File: config.mk
export PLATFORM = asap7
export DESIGN_NAME = takvim_sayaci
export DESIGN_NICKNAME = d
export VERILOG_FILES = /design/src/rtl/takvim_pkg.sv /design/src/rtl/tik_uretici.sv /design/src/rtl/takvim_sayaci.sv
export SDC_FILE = /design/constraint.sdc
export NUM_CORES = 1
export LEC_CHECK = 0
export ABC_AREA = 1
export CAP_MARGIN = 10
export CORE_UTILIZATION = 45
export CORNER = BC
export DETAILED_ROUTE_END_ITERATION = 12
export DONT_BUFFER_PORTS = 1
export RECOVER_POWER = 100
export SKIP_LAST_GASP = 1
export SYNTH_ARGS = -nofsm -noshare
export SYNTH_HDL_FRONTEND = slang
export SYNTH_SLANG_ARGS = --single-unit
export TNS_END_PERCENT = 30
File: constraint.sdc
# times in ps, capacitances in fF
create_clock -name CLK -period 745 [get_ports CLK]
set_input_delay 37.25 -clock CLK [delete_from_list [all_inputs] [get_ports CLK]]
set_output_delay 37.25 -clock CLK [all_outputs]
set_load 5 [all_outputs]
File: src/rtl/takvim_pkg.sv
// Calendar core shared definitions: field-select encoding, field limits, month-length helpers.
// Latency: n/a (types, constants and pure functions only).
// Backpressure: n/a.
package takvim_pkg;

    typedef enum logic [2:0] {
        ALAN_SANIYE = 3'd0,
        ALAN_DAKIKA = 3'd1,
        ALAN_SAAT   = 3'd2,
        ALAN_GUN    = 3'd3,
        ALAN_AY     = 3'd4,
        ALAN_YIL    = 3'd5,
        ALAN_YOK_6  = 3'd6,
        ALAN_YOK_7  = 3'd7
    } alan_t;

    localparam logic [5:0] SANIYE_MAX = 6'd59;
    localparam logic [5:0] DAKIKA_MAX = 6'd59;
    localparam logic [4:0] SAAT_MAX   = 5'd23;
    localparam logic [4:0] GUN_MIN    = 5'd1;
    localparam logic [3:0] AY_MIN     = 4'd1;
    localparam logic [3:0] AY_MAX     = 4'd12;

    // Gregorian rule: every 4th year, except centuries not divisible by 400.
    function automatic logic artik_yil(input int unsigned yil);
        return ((yil % 4) == 0) && (((yil % 100) != 0) || ((yil % 400) == 0));
    endfunction

    function automatic logic [4:0] ay_uzunlugu(input logic [3:0] ay, input int unsigned yil);
        logic [4:0] uzunluk;
        case (ay)
            4'd2:                    uzunluk = artik_yil(yil) ? 5'd29 : 5'd28;
            4'd4, 4'd6, 4'd9, 4'd11: uzunluk = 5'd30;
            default:                 uzunluk = 5'd31;
        endcase
        return uzunluk;
    endfunction

endpackage

File: src/rtl/tik_uretici.sv
// Seconds-tick prescaler: counts 0..P-1 with P = max(1, CLK_HZ >> hiz_sec), restarts on speed change.
// Latency: tik is combinational from the counter state; fires in the cycle the counter holds P-1.
// Backpressure: none; counter held at 0 while calis is low.
// Ports: clk, reset (sync, active-high), calis (run enable), hiz_sec (speed exponent), tik (one-cycle pulse).
module tik_uretici
    import takvim_pkg::*;
#(
    parameter int CLK_HZ = 100_000_000,
    parameter int HIZ_W  = 3
) (
    input  logic             clk,
    input  logic             reset,
    input  logic             calis,
    input  logic [HIZ_W-1:0] hiz_sec,
    output logic             tik
);

    // Largest count is CLK_HZ-1 (at hiz_sec = 0).
    localparam int SAYAC_W = (CLK_HZ > 1) ? $clog2(CLK_HZ) : 1;

    logic [SAYAC_W-1:0] sayac_q, sayac_d;
    logic [HIZ_W-1:0]   hiz_q, hiz_d;
    logic [31:0]        periyot;
    logic               hiz_degisti;

    always_comb begin
        periyot = 32'(CLK_HZ) >> hiz_sec;
        if (periyot == 32'd0) begin
            periyot = 32'd1;
        end
        hiz_degisti = (hiz_sec != hiz_q);
        hiz_d       = hiz_sec;
        tik         = 1'b0;
        sayac_d     = sayac_q;
        // A speed change restarts the period so the new rate starts clean.
        if (!calis || hiz_degisti) begin
            sayac_d = '0;
        end else if (32'(sayac_q) == (periyot - 32'd1)) begin
            tik     = 1'b1;
            sayac_d = '0;
        end else begin
            sayac_d = sayac_q + SAYAC_W'(1);
        end
    end

    always_ff @(posedge clk) begin
        if (reset) begin
            sayac_q <= '0;
            // Track the input through reset so a static setting is not seen as a change.
            hiz_q   <= hiz_sec;
        end else begin
            sayac_q <= sayac_d;
            hiz_q   <= hiz_d;
        end
    end

endmodule

File: src/rtl/takvim_sayaci.sv
// Real-time calendar core: seconds cascade with true month lengths and leap years, run/stop, per-field edit.
// Latency: all outputs registered; edits and ticks appear one cycle after the causing event.
// Backpressure: none; edits while running are dropped and flagged on duzenleme_hatasi.
// Ports: CLK, reset (sync, active-high), calis_dur (toggle run), hiz_sec, alan_sec, arttir/azalt (edit pulses),
//        saniye/dakika/saat/gun/ay/yil fields, calisiyor, saniye_tik, gun_tasma, duzenleme_hatasi pulses.
module takvim_sayaci
    import takvim_pkg::*;
#(
    parameter int CLK_HZ        = 100_000_000,
    parameter int HIZ_W         = 3,
    parameter int YIL_W         = 12,
    parameter int YIL_MIN       = 2000,
    parameter int YIL_MAX       = 2099,
    parameter int BASLANGIC_YIL = 2024
) (
    input  logic             CLK,
    input  logic             reset,
    input  logic             calis_dur,
    input  logic [HIZ_W-1:0] hiz_sec,
    input  logic [2:0]       alan_sec,
    input  logic             arttir,
    input  logic             azalt,
    output logic [5:0]       saniye,
    output logic [5:0]       dakika,
    output logic [4:0]       saat,
    output logic [4:0]       gun,
    output logic [3:0]       ay,
    output logic [YIL_W-1:0] yil,
    output logic             calisiyor,
    output logic             saniye_tik,
    output logic             gun_tasma,
    output logic             duzenleme_hatasi
);

    localparam logic [YIL_W-1:0] YIL_ALT = YIL_W'(YIL_MIN);
    localparam logic [YIL_W-1:0] YIL_UST = YIL_W'(YIL_MAX);
    localparam logic [YIL_W-1:0] YIL_ILK = YIL_W'(BASLANGIC_YIL);

    logic [5:0]       saniye_q, saniye_d;
    logic [5:0]       dakika_q, dakika_d;
    logic [4:0]       saat_q, saat_d;
    logic [4:0]       gun_q, gun_d;
    logic [3:0]       ay_q, ay_d;
    logic [YIL_W-1:0] yil_q, yil_d;
    logic             calisiyor_q, calisiyor_d;
    logic             saniye_tik_q, saniye_tik_d;
    logic             gun_tasma_q, gun_tasma_d;
    logic             hata_q, hata_d;

    logic             tik;
    logic             tek_yon;
    logic [4:0]       ay_uzun;
    logic [4:0]       yeni_uzun;
    logic [3:0]       yeni_ay;
    logic [YIL_W-1:0] yeni_yil;

    tik_uretici #(
        .CLK_HZ (CLK_HZ),
        .HIZ_W  (HIZ_W)
    ) u_tik (
        .clk     (CLK),
        .reset   (reset),
        .calis   (calisiyor_q),
        .hiz_sec (hiz_sec),
        .tik     (tik)
    );

    always_comb begin
        saniye_d     = saniye_q;
        dakika_d     = dakika_q;
        saat_d       = saat_q;
        gun_d        = gun_q;
        ay_d         = ay_q;
        yil_d        = yil_q;
        saniye_tik_d = 1'b0;
        gun_tasma_d  = 1'b0;
        yeni_ay      = ay_q;
        yeni_yil     = yil_q;
        yeni_uzun    = 5'd31;

        // Toggle uses the pre-toggle state; edits below see calisiyor_q, not calisiyor_d.
        calisiyor_d  = calis_dur ? ~calisiyor_q : calisiyor_q;

        // Both pulses together is treated as no request at all.
        tek_yon      = arttir ^ azalt;
        hata_d       = calisiyor_q && tek_yon;

        ay_uzun      = ay_uzunlugu(ay_q, 32'(yil_q));

        // tik only fires while running, so it never competes with an edit.
        if (tik) begin
            saniye_tik_d = 1'b1;
            if (saniye_q >= SANIYE_MAX) begin
                saniye_d = '0;
                if (dakika_q >= DAKIKA_MAX) begin
                    dakika_d = '0;
                    if (saat_q >= SAAT_MAX) begin
                        saat_d      = '0;
                        gun_tasma_d = 1'b1;
                        if (gun_q >= ay_uzun) begin
                            gun_d = GUN_MIN;
                            if (ay_q >= AY_MAX) begin
                                ay_d  = AY_MIN;
                                yil_d = (yil_q >= YIL_UST) ? YIL_ALT : yil_q + YIL_W'(1);
                            end else begin
                                ay_d = ay_q + 4'd1;
                            end
                        end else begin
                            gun_d = gun_q + 5'd1;
                        end
                    end else begin
                        saat_d = saat_q + 5'd1;
                    end
                end else begin
                    dakika_d = dakika_q + 6'd1;
                end
            end else begin
                saniye_d = saniye_q + 6'd1;
            end
        end else if (!calisiyor_q && tek_yon) begin
            case (alan_t'(alan_sec))
                ALAN_SANIYE: begin
                    if (arttir) saniye_d = (saniye_q >= SANIYE_MAX) ? 6'd0 : saniye_q + 6'd1;
                    else        saniye_d = (saniye_q == 6'd0) ? SANIYE_MAX : saniye_q - 6'd1;
                end
                ALAN_DAKIKA: begin
                    if (arttir) dakika_d = (dakika_q >= DAKIKA_MAX) ? 6'd0 : dakika_q + 6'd1;
                    else        dakika_d = (dakika_q == 6'd0) ? DAKIKA_MAX : dakika_q - 6'd1;
                end
                ALAN_SAAT: begin
                    if (arttir) saat_d = (saat_q >= SAAT_MAX) ? 5'd0 : saat_q + 5'd1;
                    else        saat_d = (saat_q == 5'd0) ? SAAT_MAX : saat_q - 5'd1;
                end
                ALAN_GUN: begin
                    if (arttir) gun_d = (gun_q >= ay_uzun) ? GUN_MIN : gun_q + 5'd1;
                    else        gun_d = (gun_q <= GUN_MIN) ? ay_uzun : gun_q - 5'd1;
                end
                ALAN_AY: begin
                    if (arttir) yeni_ay = (ay_q >= AY_MAX) ? AY_MIN : ay_q + 4'd1;
                    else        yeni_ay = (ay_q <= AY_MIN) ? AY_MAX : ay_q - 4'd1;
                    ay_d      = yeni_ay;
                    // Keep the day valid for the month just selected.
                    yeni_uzun = ay_uzunlugu(yeni_ay, 32'(yil_q));
                    if (gun_q > yeni_uzun) gun_d = yeni_uzun;
                end
                ALAN_YIL: begin
                    if (arttir) yeni_yil = (yil_q >= YIL_UST) ? YIL_ALT : yil_q + YIL_W'(1);
                    else        yeni_yil = (yil_q <= YIL_ALT) ? YIL_UST : yil_q - YIL_W'(1);
                    yil_d     = yeni_yil;
                    // Leaving a leap year can shorten February.
                    yeni_uzun = ay_uzunlugu(ay_q, 32'(yeni_yil));
                    if (gun_q > yeni_uzun) gun_d = yeni_uzun;
                end
                default: begin
                end
            endcase
        end
    end

    always_ff @(posedge CLK) begin
        if (reset) begin
            saniye_q     <= '0;
            dakika_q     <= '0;
            saat_q       <= '0;
            gun_q        <= GUN_MIN;
            ay_q         <= AY_MIN;
            yil_q        <= YIL_ILK;
            calisiyor_q  <= 1'b1;
            saniye_tik_q <= 1'b0;
            gun_tasma_q  <= 1'b0;
            hata_q       <= 1'b0;
        end else begin
            saniye_q     <= saniye_d;
            dakika_q     <= dakika_d;
            saat_q       <= saat_d;
            gun_q        <= gun_d;
            ay_q         <= ay_d;
            yil_q        <= yil_d;
            calisiyor_q  <= calisiyor_d;
            saniye_tik_q <= saniye_tik_d;
            gun_tasma_q  <= gun_tasma_d;
            hata_q       <= hata_d;
        end
    end

    assign saniye           = saniye_q;
    assign dakika           = dakika_q;
    assign saat             = saat_q;
    assign gun              = gun_q;
    assign ay               = ay_q;
    assign yil              = yil_q;
    assign calisiyor        = calisiyor_q;
    assign saniye_tik       = saniye_tik_q;
    assign gun_tasma        = gun_tasma_q;
    assign duzenleme_hatasi = hata_q;

endmodule

======== Yosys cells after proc, flatten, opt, wreduce, memory -nomap -nowiden ========
Cells that the tools add are included.
word-level totals
  register bits ........................... 72
  bits in latches ......................... 0
  RAM bits ................................ 0
  ROM bits ................................ 0
  output and inout bits ................... 42
  logic and storage cells ................. 182
  memories kept ........................... 0
operators by class
  $add $sub $neg .......................... 14
  multiply operators ...................... 0
  divide/modulo/power cells ............... 4
  order comparisons ....................... 11
  equality and inequality tests ........... 24
  shift operators ......................... 1
  mux-type cells .......................... 75
  bitwise operators ....................... 5
  reduce and logical (&&, ||, !) cells .... 36
operators by type and width
  cell                     count
  $mux W12                 14
  $logic_not A32 Y1        5
  $mux W5                  24
  $mux W6                  13
  $mod A12 B7 Y32 const B  2
  $mod A12 B9 Y32 const B  2
  $reduce_bool A32 Y1      2
  $mux W4                  13
  $eq A27 B32 Y1           1
  $mux W32                 1
  $shr A27 B3 Y32 const A  1
  $sub A32 B1 Y32 const B  1
  $add A27 B1 Y27 const B  1
  $eq A4 B3 Y1 const B     4
  $eq A4 B4 Y1 const B     4
  $pmux W5 S3              1
  $reduce_and A7 Y1        2
  $add A12 B1 Y12 const B  1
  $add A6 B1 Y6 const B    2
  $ge A12 B12 Y1 const B   1
  $ge A6 B6 Y1 const B     2
  $le A12 B11 Y1 const B   1
  $logic_not A6 Y1         2
  $pmux W2 S2              3
  35 further kinds         67

======== Logic depth before layout (Yosys ltp) ========
Gate-level depths: netlist (run 1).
  word-level depth ........................ 22
  depth in mapped cells ................... 37
  depth with buffers taken out ............ 36

======== By module ========
From an unflattened synthesis (run 1), not the netlist that was laid out.
second synthesis, totals
  cells, all modules ...................... 1,125
  area, all modules ....................... 124.032 um^2
modules (own cells, without submodules)
  module         times used  cells an instance  area each (um^2)  sequential area each (um^2)
  takvim_sayaci  1           858                90.688            12.247
  tik_uretici    1           267                33.344            8.748

======== Worst setup path before layout (run 1) ========
OpenSTA, ideal clock, no wires.
  path type ............................... register to register
  start point ............................. reg yil_q[0] (netlist: yil[0])
  end point ............................... reg gun_q[4] (netlist: gun[4])
  arrival time ............................ 566.7 ps
  data required time ...................... 729.6 ps
  slack ................................... 162.9 ps
  stages on the path, launching flop included .. 34
  clock period less this slack ............ 582.1 ps
  cell sequence ........................... DFFHQNx1 -> NAND2x2 -> NOR2x2 -> NAND2x2 -> INVx3 -> NAND2x2 -> XOR2x1 -> OAI21x1 -> AOI21x1 -> OAI21x1 -> NAND2x2 -> AOI211x1 -> NOR2x1 -> INVx1 -> NOR2x1 -> AOI21x1 -> NAND2x1 -> AOI21x1 -> NAND2x2 -> AOI21x1 -> NAND2x1 -> NAND2x1 -> NOR2x2 -> OAI21x1 -> XOR2x1 -> NAND2x2 -> INVx2 -> AOI21x1 -> OAI21x1 -> AOI21x1 -> AOI21x1 -> OAI21x1 -> NOR2x1 -> NOR2x1
on the way
  cells in the longest elaborated chain, start to end .. 18
RTL lines
  element                                                          line                                        text
  start, declared                                                  takvim_sayaci.sv:44                         logic [YIL_W-1:0] yil_q, yil_d;
  start signal, assigned                                           takvim_sayaci.sv:178                        yil_q <= yil_d;
  $sub A12 B1 Y12, or another cell as far along                    takvim_sayaci.sv:148                        else yeni_yil = (yil_q <= YIL_ALT) ? YIL_UST : yil_q - YIL_W'(1);
  $mux W12 (on tied branches)                                      takvim_sayaci.sv:148, takvim_sayaci.sv:147
  $mux W12                                                         takvim_sayaci.sv:147                        if (arttir) yeni_yil = (yil_q >= YIL_UST) ? YIL_ALT : yil_q + YIL_W'(1);
  $mux W12                                                         takvim_sayaci.sv:121                        case (alan_t'(alan_sec))
  $mux W12                                                         takvim_sayaci.sv:120                        end else if (!calisiyor_q && tek_yon) begin
  $mux W12                                                         takvim_sayaci.sv:91                         if (tik) begin
  $mod A12 B7 Y32 / $mod A12 B9 Y32 (equally long branches)        takvim_pkg.sv:26                            return ((yil % 4) == 0) && (((yil % 100) != 0) || ((yil % 400) == 0));
  $reduce_bool A32 Y1 / $logic_not A32 Y1 (equally long branches)  takvim_pkg.sv:26
  (+2 left out)                                                    -
  $mux W1                                                          takvim_pkg.sv:32                            4'd2: uzunluk = artik_yil(yil) ? 5'd29 : 5'd28;
  $pmux W2 S2                                                      takvim_pkg.sv:31                            case (ay)
  $mux W5                                                          takvim_sayaci.sv:121
  $mux W5                                                          takvim_sayaci.sv:120
  $mux W5                                                          takvim_sayaci.sv:91
  $gt A5 B5 Y1                                                     takvim_sayaci.sv:152                        if (gun_q > yeni_uzun) gun_d = yeni_uzun;
  $ne A3 B3 Y1 (no line)                                           -
  $reduce_and A7 Y1 (no line)                                      -
  end signal, assigned                                             takvim_sayaci.sv:176                        gun_q <= gun_d;
  end, declared                                                    takvim_sayaci.sv:42                         logic [4:0] gun_q, gun_d;
Parallel ways exist; a longest one is shown, timed or not. The select of a mux whose other input is x is not followed.
A chain may end at the register's enable or synchronous reset.

======== Worst setup path in the final report (run 1) ========
  start point ............................. reg yil_q[11] (netlist: yil[11])
  end point ............................... reg gun_q[1] (netlist: gun[1])
Same word-level chain as after synthesis.

==> metrics, run 1 <==
CP peak stage delay 64 ps; YS warnings 1; cells on worst reg2reg path 32; Mapped Avg Cell Area 0.1060 µm²; Final Cycle Share 91.45%; HPWL Detailed 1.860 mm; Clock Tree Root BUFx4; Leak 77.28 nW; final net count 1089; Sw Pwr 0.1958 mW; slew margin rel. 44.90%; gr usage total 9.021%; Die Footprint 324.8 µm²; r2r startpoint yil[11]$_SDFFE_PP0P_; synth-to-layout area growth 2.158%; post-route minimum period 681.3 ps; commonest register cell after synthesis DFFHQNx1; Worst path most repeated cell AOI21x1; Remaining DRCs 0; CTS resizes 0; Clock Pin Slew Worst Setup and Hold Paths 17 ps; Initial Util 45.37%; pre-CTS setup slack 85.53 ps; CTS Buffer Depth 2; antenna diode instance count 0; post-CTS setup buffer count 0; dpl cells 1172; routed wire length 2.393 mm; Max Fclk 1468 MHz; critical path arrival 716 ps; worst-skew pair later-pin latency 48 ps; Unique masters post-synth 41; RSZ-0062 raised after global routing no; Sw Share 41.00%; worst slew pin tran 176.3 ps; htree depth 3; combinational power share 47.0%; Critical Path Source Type flop; Die H 18.02 µm; #FFs+latches synth 72; R2R Path End gun[1]$_SDFFE_PP0P_; first-pass GRT wire length 3.858 mm; Port Buffer Count 0; CP Capture Type flop; worst reg2reg setup slack 64 ps; Crit Path Max Fanout 11; Slew Limit Fails 0; clk sinks 72; Clk pwr share 21.4%; share of cells above drive strength 1 22.00%; antenna-violating nets left 0; Final setup viols 0; Die X-Extent 18.02 µm; # rows 59; Max-Cap Viols 0; TritonCTS clock tree done; Post-synth ARST share 0%; IO Pins 53; Vias/cell 7.133; Worst Hold End yil[10]$_SDFFE_PP1P_; via count of the first global-routing pass 8002; hold depth 2; Req. time, crit path 779 ps; Non-Filler Instances 1200; initial drt markers 72; largest net degree at the start of global routing 28; P_int 0.2817 mW; CTS Hold Bufs 12; TritonCTS Buffers 9; post-synthesis sequential area ratio 18.17%; Sequential Power Share 31.7%; syn_nets 1101; final setup skew 3.627 ps; final worst slack 63.71 ps; HP Start reset; grt ovf 0; Fin. Hold Viols 0; via count 8560; gpl congestion 0.5842; average routed wire per standard cell 1.994 µm; slowest stage cell, crit path DFFHQNx1; pwr/cell area 4047 nW/µm²; Worst VDD drop 2.502 mV; Setup CP Type reg -> reg; 1st-pass router iterations 4; setup TNS 0 ps; Fill cells 1423; status complete, no violations; mapped cell area 115.5 µm²; Mapped Cells 1090; worst hold path class in -> reg; core footprint 254.6 µm²
==> layout by cell type, fill, tap and decap left out, types with 9 or more instances in the layout <==
cell type	Yosys	routed
AND2x2	55	56
AND3x1	76	76
AND4x1	9	9
AO21x1	99	99
AOI21x1	56	56
BUFx2	28	16
BUFx4	0	9
DFFHQNx1	72	72
INVx1	191	199
NAND2x1	95	95
NAND2x2	12	12
NAND3x1	14	14
NOR2x1	105	105
NOR2x2	9	9
OA21x2	59	59
OAI21x1	65	65
OR4x1	13	13
XOR2x2	53	53
==> cell usage after synthesis, types with 7 or more instances <==
library cell    n  area [µm²]
OR4x1          13       1.327
BUFx6f          7       1.021
DFFHQNx1       72       21.00
OA211x2         7      0.8165
NOR2x2          9       1.312
AO21x1         99       8.661
AND4x1          9      0.9185
NOR3x1          7       1.123
BUFx2          28       2.041
NAND3x1        14       2.245
AND3x1         76       6.648
NAND2x2        12       1.750
INVx1         191       8.354
OA21x2         59       6.022
AND2x2         55       4.811
AOI21x1        56       6.532
OAI21x1        65       7.582
NOR2x1        105       9.185
NAND2x1        95       8.311
XOR2x2         53       8.500
==> through the flow <==
step / hold slack (ps) / power, mW / utilization [%] / cell area [µm²]
2_1_floorplan: 28.05 / 0.3679 / - / 115.5
3_3_place_gp: 28.38 / 0.3794 / 45.48 / 115.8
3_5_place_dp: 28.41 / 0.3792 / 45.48 / 115.8
4_1_cts: 0.2057 / 0.4809 / 46.45 / 118.3
5_1_grt: 0.9210 / 0.4939 / 46.35 / 118.0
6_report: 2.994 / 0.4777 / 46.35 / 118.0
==> state kept, by name (all words and copies together) (netlist names) <==
| signal | cells |
|---|---|
| u_tik.sayac_q | 27 |
| yil | 12 |
| dakika | 6 |
| saniye | 6 |
| gun | 5 |
| saat | 5 |
| ay | 4 |
| u_tik.hiz_q | 3 |
| calisiyor | 1 |
| duzenleme_hatasi | 1 |
| gun_tasma | 1 |
| saniye_tik | 1 |
==> metal layers <==
| layer | GRT usage [%] | share of wire, % | wire length, µm |
|---|---|---|---|
| M2 | 20.61 | 41 | 987 |
| M3 | 19.33 | 51 | 1214 |
| M4 | 1.874 | 5.7 | 137 |
| M5 | 1.725 | 2.3 | 55 |
| M6 | 0 | 0 | 0 |
| M7 | 0 | 0 | 0 |
==> power by group through the flow <==
stage               Sequential (mW)  Combinational [mW]  Clock (mW)
floorplan                     0.155               0.213           0
global placement              0.157               0.223           0
detailed placement            0.157               0.222           0
CTS                           0.151               0.225       0.104
global route                  0.151               0.235       0.108
finish                        0.151               0.224       0.102
==> worst max path at each step <==
stage,from,cells past startpoint,to
2_1_floorplan,yil[0]$_SDFFE_PP0P_,33,gun[4]$_SDFFE_PP0P_
3_3_place_gp,yil[4]$_SDFFE_PP0P_,35,gun[3]$_SDFFE_PP0P_
3_5_place_dp,yil[4]$_SDFFE_PP0P_,35,gun[4]$_SDFFE_PP0P_
4_1_cts,yil[4]$_SDFFE_PP0P_,35,gun[1]$_SDFFE_PP0P_
5_1_grt,yil[11]$_SDFFE_PP0P_,32,gun[1]$_SDFFE_PP0P_
6_report,yil[11]$_SDFFE_PP0P_,32,gun[1]$_SDFFE_PP0P_
==> worst max-delay path: cells and delay by family (launching register included) <==
family                 cells  cell delay [ps]
AO/OA/AOI/OAI             14              264
AND/OR/NAND/NOR           11              167
buffers and inverters      6              135
flip-flops                 1               64
XOR/XNOR                   1               25
==> cell families after synthesis <==
kind of cell | count (synthesis) | synth area share, %
xor gates and xnor gates | 56 | 7.812
buffers and inverters | 242 | 10.93
AOI/OAI and AO/OA | 311 | 28.72
and+or+nand+nor | 409 | 34.36
DFF | 72 | 18.17
==> area by class of cell <==
class	count	area [µm²]	share of cell area [%]
inverters	204	9.040	7.659
repair buffers	15	1.094	0.9265
multi-input cells	776	81.85	69.35
clock buffers	13	1.458	1.235
flip-flops and latches	72	21.00	17.79
well taps	118	3.441	2.915
clock inverters	2	0.1458	0.1235
No activity file was read; power rests on OpenSTA's default activity.
==> inputs of run 2 (changes only) <==
--- a/config.mk
+++ b/config.mk
@@ -11,6 +11,7 @@
 export CORNER = BC
 export DETAILED_ROUTE_END_ITERATION = 12
 export DONT_BUFFER_PORTS = 1
+export MAX_ROUTING_LAYER = M5
 export RECOVER_POWER = 100
 export SKIP_LAST_GASP = 1
 export SYNTH_ARGS = -nofsm -noshare
==> run 2 against run 1 <==
Net effect:
- count of clock-buffer cells in the layout decreased by 2
- design area increased by 0.93%
- combinational power about the same
- via count down 1.1%
- sequential power hardly changed
- clock power increased by 30%
- critical path depth unchanged
- core utilization up 0.43 points
- total power increased by 6.6%
- critical endpoint unchanged
==> metrics, run 2 (same netlist as run 1, synthesis figures left out) <==
via count 8470 (-1.1%); final setup skew 4.805 ps (+1.178 ps); Remaining DRCs 0 (unchanged); P_int 0.3037 mW (+7.8%); CTS Buffer Depth 2 (unchanged); Non-Filler Instances 1201 (+0.083%); Sw Pwr 0.2053 mW (+4.8%); Die Footprint 324.8 µm² (unchanged); R2R Path End gun[1]$_SDFFE_PP0P_; Slew Limit Fails 0 (unchanged); Final setup viols 0 (unchanged); Critical Path Start yil[11]$_SDFFE_PP0P_; most frequent cells in the layout INVx1 (198), NOR2x1 (105), AO21x1 (99); Die H 18.02 µm (unchanged); Worst Path Buf+Inv 5 (-1); IO Pins 53 (unchanged); total power draw 0.5091 mW (+6.6%); final worst slack 64.21 ps (+0.5004 ps); Clk pwr share 26.1% (+4.7 points); Max Fclk 1469 MHz (about the same); Sequential Power Share 29.6% (-2.1 points); worst-skew pair later-pin latency 50 ps (+2 ps); commonest non-fill, non-tap cell in the layout INVx1; Vias/cell 7.052 (-1.1%); TritonCTS clock tree done; post-CTS setup buffer count 0 (unchanged); status complete, no violations; FF+latch area 21.00 µm² (unchanged); average routed wire per standard cell 2.002 µm (+0.38%); # rows 59 (unchanged); post-route minimum period 680.8 ps (-0.5004 ps); Max-Cap Viols 0 (unchanged); Final Cycle Share 91.38% (about the same); critical path arrival 717 ps (about the same); final net count 1089 (unchanged); Core Util, Final 46.78% (+0.43 points); Setup CP Type reg -> reg; dpl cell area 115.8 µm² (unchanged); TritonCTS Buffers 9 (unchanged); combinational power share 44.3% (-2.7 points); Worst path most repeated cell AOI21x1; slowest stage cell, crit path DFFHQNx1; Port Buffer Count 0 (unchanged); Sw Share 40.33% (-0.67 points); hold slack 3.384 ps (+0.3892 ps); Req. time, crit path 781 ps (+2 ps); clk sinks 72 (unchanged); Fin. Hold Viols 0 (unchanged); via count of the first global-routing pass 8026 (+0.30%); 1st-pass router iterations 4 (unchanged); CP Capture Type flop; design area 119.1 µm² (+0.93%); grt ovf 0 (unchanged); Die X-Extent 18.02 µm (unchanged); first-pass GRT wire length 3.864 mm (+0.16%); Initial Util 45.37% (unchanged); CP peak stage delay 65 ps (about the same); HPWL Detailed 1.873 mm (+0.71%); Worst Hold End duzenleme_hatasi$_SDFF_PP0_; Worst VDD drop 2.371 mV (-5.2%); antenna-violating nets left 0 (unchanged); Crit Path Max Fanout 11 (unchanged); Critical Path Source Type flop; slew margin rel. 44.34% (-0.56 points); max reg flops 27 (unchanged); Clock Pin Slew Worst Setup and Hold Paths 19 ps (+2 ps); gr usage total 11.78% (+2.8 points); Largest delay share family, worst path compound AO/OA/AOI/OAI gates; hold depth 2 (unchanged); Leak 78.03 nW (+0.97%); pre-CTS setup slack 87.87 ps (+2.348 ps); Clock Tree Root BUFx4; setup TNS 0 ps (unchanged); gpl congestion 0.6406 (+9.7%); routed wire length 2.404 mm (+0.46%); synth-to-layout area growth 3.105%; antenna diode instance count 0 (unchanged); worst hold path class in -> reg; pwr/cell area 4274 nW/µm² (+5.6%); r2r startpoint yil[11]$_SDFFE_PP0P_; initial drt markers 115 (+60%); Biggest register u_tik.sayac_q; largest net degree at the start of global routing 28 (unchanged); core footprint 254.6 µm² (unchanged); Fill cells 1436 (+0.91%); htree depth 3 (unchanged); RSZ-0062 raised after global routing no; dpl cells 1172 (unchanged); HP Start azalt; worst reg2reg setup slack 64 ps (about the same); share of cells above drive strength 1 22.16% (+0.16 points); cells on worst reg2reg path 32 (unchanged); worst slew pin tran 178.1 ps (+1.797 ps); multi-input logic area 81.85 µm² (unchanged)
## run 2: changes by cell type in the layout (fill, tap and decap cells not counted)
cell          previous run  this run
BUFx24                   0         2
CKINVDCx5p33             0         2
INVx1                  199       198
BUFx12                   1         0
INVx2                    2         3
INVx5                    0         1
BUFx2                   16        15
BUFx4f                   2         0
## run 2: per-layer routing
metal | vias to the layer above | wire length, µm | global-route usage, % | share of wire [%]
M1 | 3515 | - | - | -
M4 | 54 | 144 | 2.103 | 6.0
M7 | - | 0 | - | 0
M6 | 0 | 0 | - | 0
M5 | 0 | 64 | 1.713 | 2.7
M2 | 4609 | 967 | 20.38 | 40
M3 | 292 | 1227 | 19.45 | 51
## run 2: how the worst max path moves through the flow
| stage | cells after the start | to | slack (ps) |
|---|---|---|---|
| 2_1_floorplan | 33 | gun[4]$_SDFFE_PP0P_ | 163 |
| 3_3_place_gp | 35 | gun[3]$_SDFFE_PP0P_ | 96 |
| 3_5_place_dp | 35 | gun[4]$_SDFFE_PP0P_ | 88 |
| 4_1_cts | 35 | gun[1]$_SDFFE_PP0P_ | 83 |
| 5_1_grt | 33 | gun[1]$_SDFFE_PP0P_ | 32 |
| 6_report | 32 | gun[1]$_SDFFE_PP0P_ | 64 |
## run 2: area by class of cell
class                      instances  area share (%)
sequential                        72           17.63
multi-input combinational        776           68.71
tap                              118           2.889
clock buffer                      11           1.506
inverter                         204           7.601
timing repair buffer              15          0.9180
clock inverter                     5          0.7466
## run 2: what timing repair did
item	CTS	global route
endpoints found under the setup margin	0	0
hold endpoints to repair	21	0
hold buffers	13	0
resized for setup	0	0
## run 2: power by group through the flow
stage | clock network, mW | logic [mW] | registers (mW)
CTS | 0.134 | 0.226 | 0.151
global placement | 0 | 0.223 | 0.157
detailed placement | 0 | 0.222 | 0.157
global route | 0.138 | 0.236 | 0.151
floorplan | 0 | 0.213 | 0.155
finish | 0.133 | 0.226 | 0.151
==> inputs of run 3 (changes only) <==
--- a/config.mk
+++ b/config.mk
@@ -5,7 +5,6 @@
 export SDC_FILE = /design/constraint.sdc
 export NUM_CORES = 1
 export LEC_CHECK = 0
-export ABC_AREA = 1
 export CAP_MARGIN = 10
 export CORE_UTILIZATION = 45
 export CORNER = BC
==> run 3 against run 2 <==
Net effect:
- final cell count fell by 7.3%
- synthesized cell count fell by 5.0%
- count of clock-buffer cells in the layout fell by 1
- global-route usage rose by 0.60 points
- clock skew rose by 0.18 ps
- clock power fell by 16%
- via count rose by 9.7%
- combinational power fell by 50%
- setup slack improved by 40 ps
- largest power group is now registers
==> metrics, run 3 <==
count leader, synth AO21x1; IO Pins 53 (unchanged); routed wire length 2.613 mm (+8.7%); synth-to-layout area growth 0.03753%; total power draw 0.3761 mW (-26%); final net count 1001 (-8.1%); mapped cell area 117.3 µm² (+1.5%); HPWL Detailed 1.883 mm (+0.54%); largest family of logic cells by synthesized area simple AND/OR/NAND/NOR gates; post-route minimum period 640.5 ps (-40.28 ps); setup TNS 0 ps (unchanged); Post-synth top cells AO21x1 (103), INVx1 (90), AND3x1 (88); multi-input logic area 86.01 µm² (+5.1%); Worst VDD drop 1.163 mV (-51%); critical path arrival 682 ps (-35 ps); RSZ-0062 raised after global routing no; Biggest register u_tik.sayac_q; worst hold path class in -> reg; xor/xnor cell area share of the yosys netlist 6.354% (-1.5 points); max reg flops 27 (unchanged); Max-Cap Viols 0 (unchanged); Unique masters post-synth 48 (+17%); slowest stage cell, crit path DFFHQNx1; Final setup viols 0 (unchanged); Fill cells 1388 (-3.3%); Simple-Gate Fraction of Synth Area 33.64% (-0.73 points); R2R Path End gun[0]$_SDFFE_PP1P_; Worst Hold End duzenleme_hatasi$_SDFF_PP0_; gpl congestion 0.6535 (+2.0%); Fin. Hold Viols 0 (unchanged); Critical Path Source Type flop; YS warnings 1 (unchanged); Initial Util 45.74% (+0.37 points); average routed wire per standard cell 2.348 µm (+17%); Max Fclk 1561 MHz (+6.3%); Leak 78.99 nW (+1.2%); Die H 18.14 µm (+0.65%); FF+latch area 21.00 µm² (unchanged); TritonCTS Buffers 9 (unchanged); post-CTS setup buffer count 0 (unchanged); Mapped Avg Cell Area 0.1132 µm² (+6.8%); slew margin rel. 45.91% (+1.6 points); antenna diode instance count 0 (unchanged); Crit Path Max Fanout 19 (+8); final worst slack 104.5 ps (+40.28 ps); post-synthesis adder-cell area fraction 0.4476% (+0.45 points); Req. time, crit path 786 ps (+5 ps); worst-skew pair later-pin latency 50 ps (about the same); share of cells above drive strength 1 28.14% (+6.0 points); final setup skew 4.990 ps (+0.1849 ps); CP Capture Type flop; worst reg2reg setup slack 104 ps (+40 ps); commonest non-fill, non-tap cell in the layout AO21x1; Mapped Cells 1036 (-5.0%); top cells by area, synth DFFHQNx1 (18%), AO21x1 (7.7%), AND3x1 (6.6%); compound-cell area share of the yosys netlist 33.01% (+4.3 points); Die Footprint 329.1 µm² (+1.3%); r2r startpoint yil[7]$_SDFFE_PP1P_; CP peak stage delay 80 ps (+15 ps); first-pass GRT wire length 4.105 mm (+6.2%); gr usage total 12.39% (+0.60 points); pre-CTS setup slack 125.7 ps (+37.87 ps); HP Start azalt; Vias/cell 8.345 (+18%); antenna-violating nets left 0 (unchanged); Clock Pin Slew Worst Setup and Hold Paths 22 ps (+3 ps); status complete, no violations; #FFs+latches synth 72 (unchanged); 1st-pass router iterations 4 (unchanged); Synth area leader DFFHQNx1; initial drt markers 334 (+190%); post-synthesis sequential area ratio 17.91% (-0.27 points); # rows 59 (unchanged); CTS resizes 0 (unchanged); grt ovf 0 (unchanged); cells on worst reg2reg path 19 (-41%); Slew Limit Fails 0 (unchanged); via count of the first global-routing pass 8164 (+1.7%); clk sinks 72 (unchanged); htree depth 3 (unchanged); TritonCTS clock tree done; Setup CP Type reg -> reg; Die X-Extent 18.14 µm (+0.65%); most frequent cells in the layout AO21x1 (104), INVx1 (91), AND3x1 (88); pwr/cell area 3207 nW/µm² (-25%); Port Buffer Count 0 (unchanged); Post-synth ARST share 0% (unchanged); CTS Hold Bufs 11 (-2); CP cell instances OR3x1, OR4x1, AND2x2, OR3x1, NAND2x1, AND4x2, AOI211x1, AND3x1, OA211x2, OA21x2, OR4x1, AO22x1, XNOR2x1, AO221x1, NAND2x1, AO221x1, OA21x2, AO21x1, AO221x2; via count 9288 (+9.7%); syn_nets 1047 (-4.9%); largest net degree at the start of global routing 33 (+18%); commonest register cell after synthesis DFFHQNx1; Clock Tree Root BUFx4; worst slew pin tran 173.1 ps (-5.039 ps); Remaining DRCs 0 (unchanged); Final Cycle Share 85.97% (-5.4 points); Core Util, Final 45.76% (-1.0 points); core footprint 256.3 µm² (+0.68%); CTS Buffer Depth 2 (unchanged); hold depth 2 (unchanged); Synth top area share 17.91% (-0.27 points)
## run 3: cells by family (layout without fill, tap and decap cells)
logic type	count (synthesis)	in the layout
AOI/OAI and AO/OA	331	331
xor gates and xnor gates	46	46
adders and majority gates	4	4
buffers and inverters	160	119
DFF	72	72
and+or+nand+nor	423	423
## run 3: worst max-delay path by stage
| stage | slack [ps] | to | start |
|---|---|---|---|
| finish | 104 | gun[0]$_SDFFE_PP1P_ | yil[7]$_SDFFE_PP1P_ |
| global route | 85 | gun[0]$_SDFFE_PP1P_ | yil[7]$_SDFFE_PP1P_ |
| CTS | 129 | gun[0]$_SDFFE_PP1P_ | yil[7]$_SDFFE_PP1P_ |
| detailed placement | 126 | gun[0]$_SDFFE_PP1P_ | yil[7]$_SDFFE_PP1P_ |
| global placement | 132 | gun[0]$_SDFFE_PP1P_ | yil[7]$_SDFFE_PP1P_ |
| floorplan | 182 | gun[0]$_SDFFE_PP1P_ | yil[3]$_SDFFE_PP1P_ |
## run 3: cell type report
type	count	share of cell area, %
multi-input combinational	804	73.33
tap	118	2.934
sequential	72	17.90
clock buffer	10	0.9820
clock inverter	6	0.7085
timing repair buffer	12	0.7582
inverter	91	3.393
## run 3: critical path: cells and delay by family, from the launching register on
family                    cells  cell delay (ps)
AOI/OAI and AO/OA             9              234
and+or+nand+nor               9              281
xor gates and xnor gates      1               28
DFF                           1               80
## run 3: stage by stage
| step | instance area [µm²] | cells | hold WS [ps] |
|---|---|---|---|
| final | 117.3 | 1113 | 4.628 |
| after global routing | 117.3 | 1113 | 1.632 |
| after CTS | 117.4 | 1113 | 2.399 |
| after detailed placement | 114.6 | 1086 | 29.99 |
| after global placement | 114.6 | 1086 | 30.12 |
| after floorplan | 117.3 | 1036 | 28.05 |
## run 3: power by group
| part | internal, mW | switching [mW] |
|---|---|---|
| registers | 0.147 | 0.00438 |
| logic | 0.0530 | 0.0595 |
| clock network | 0.0447 | 0.0671 |
| total | 0.245 | 0.131 |
## run 3: per-layer routing
layer	track usage [%]	routed length (µm)
M2	23.23	1082
M3	19.57	1296
M4	1.728	186
M5	1.514	48
M6	-	0
M7	-	0
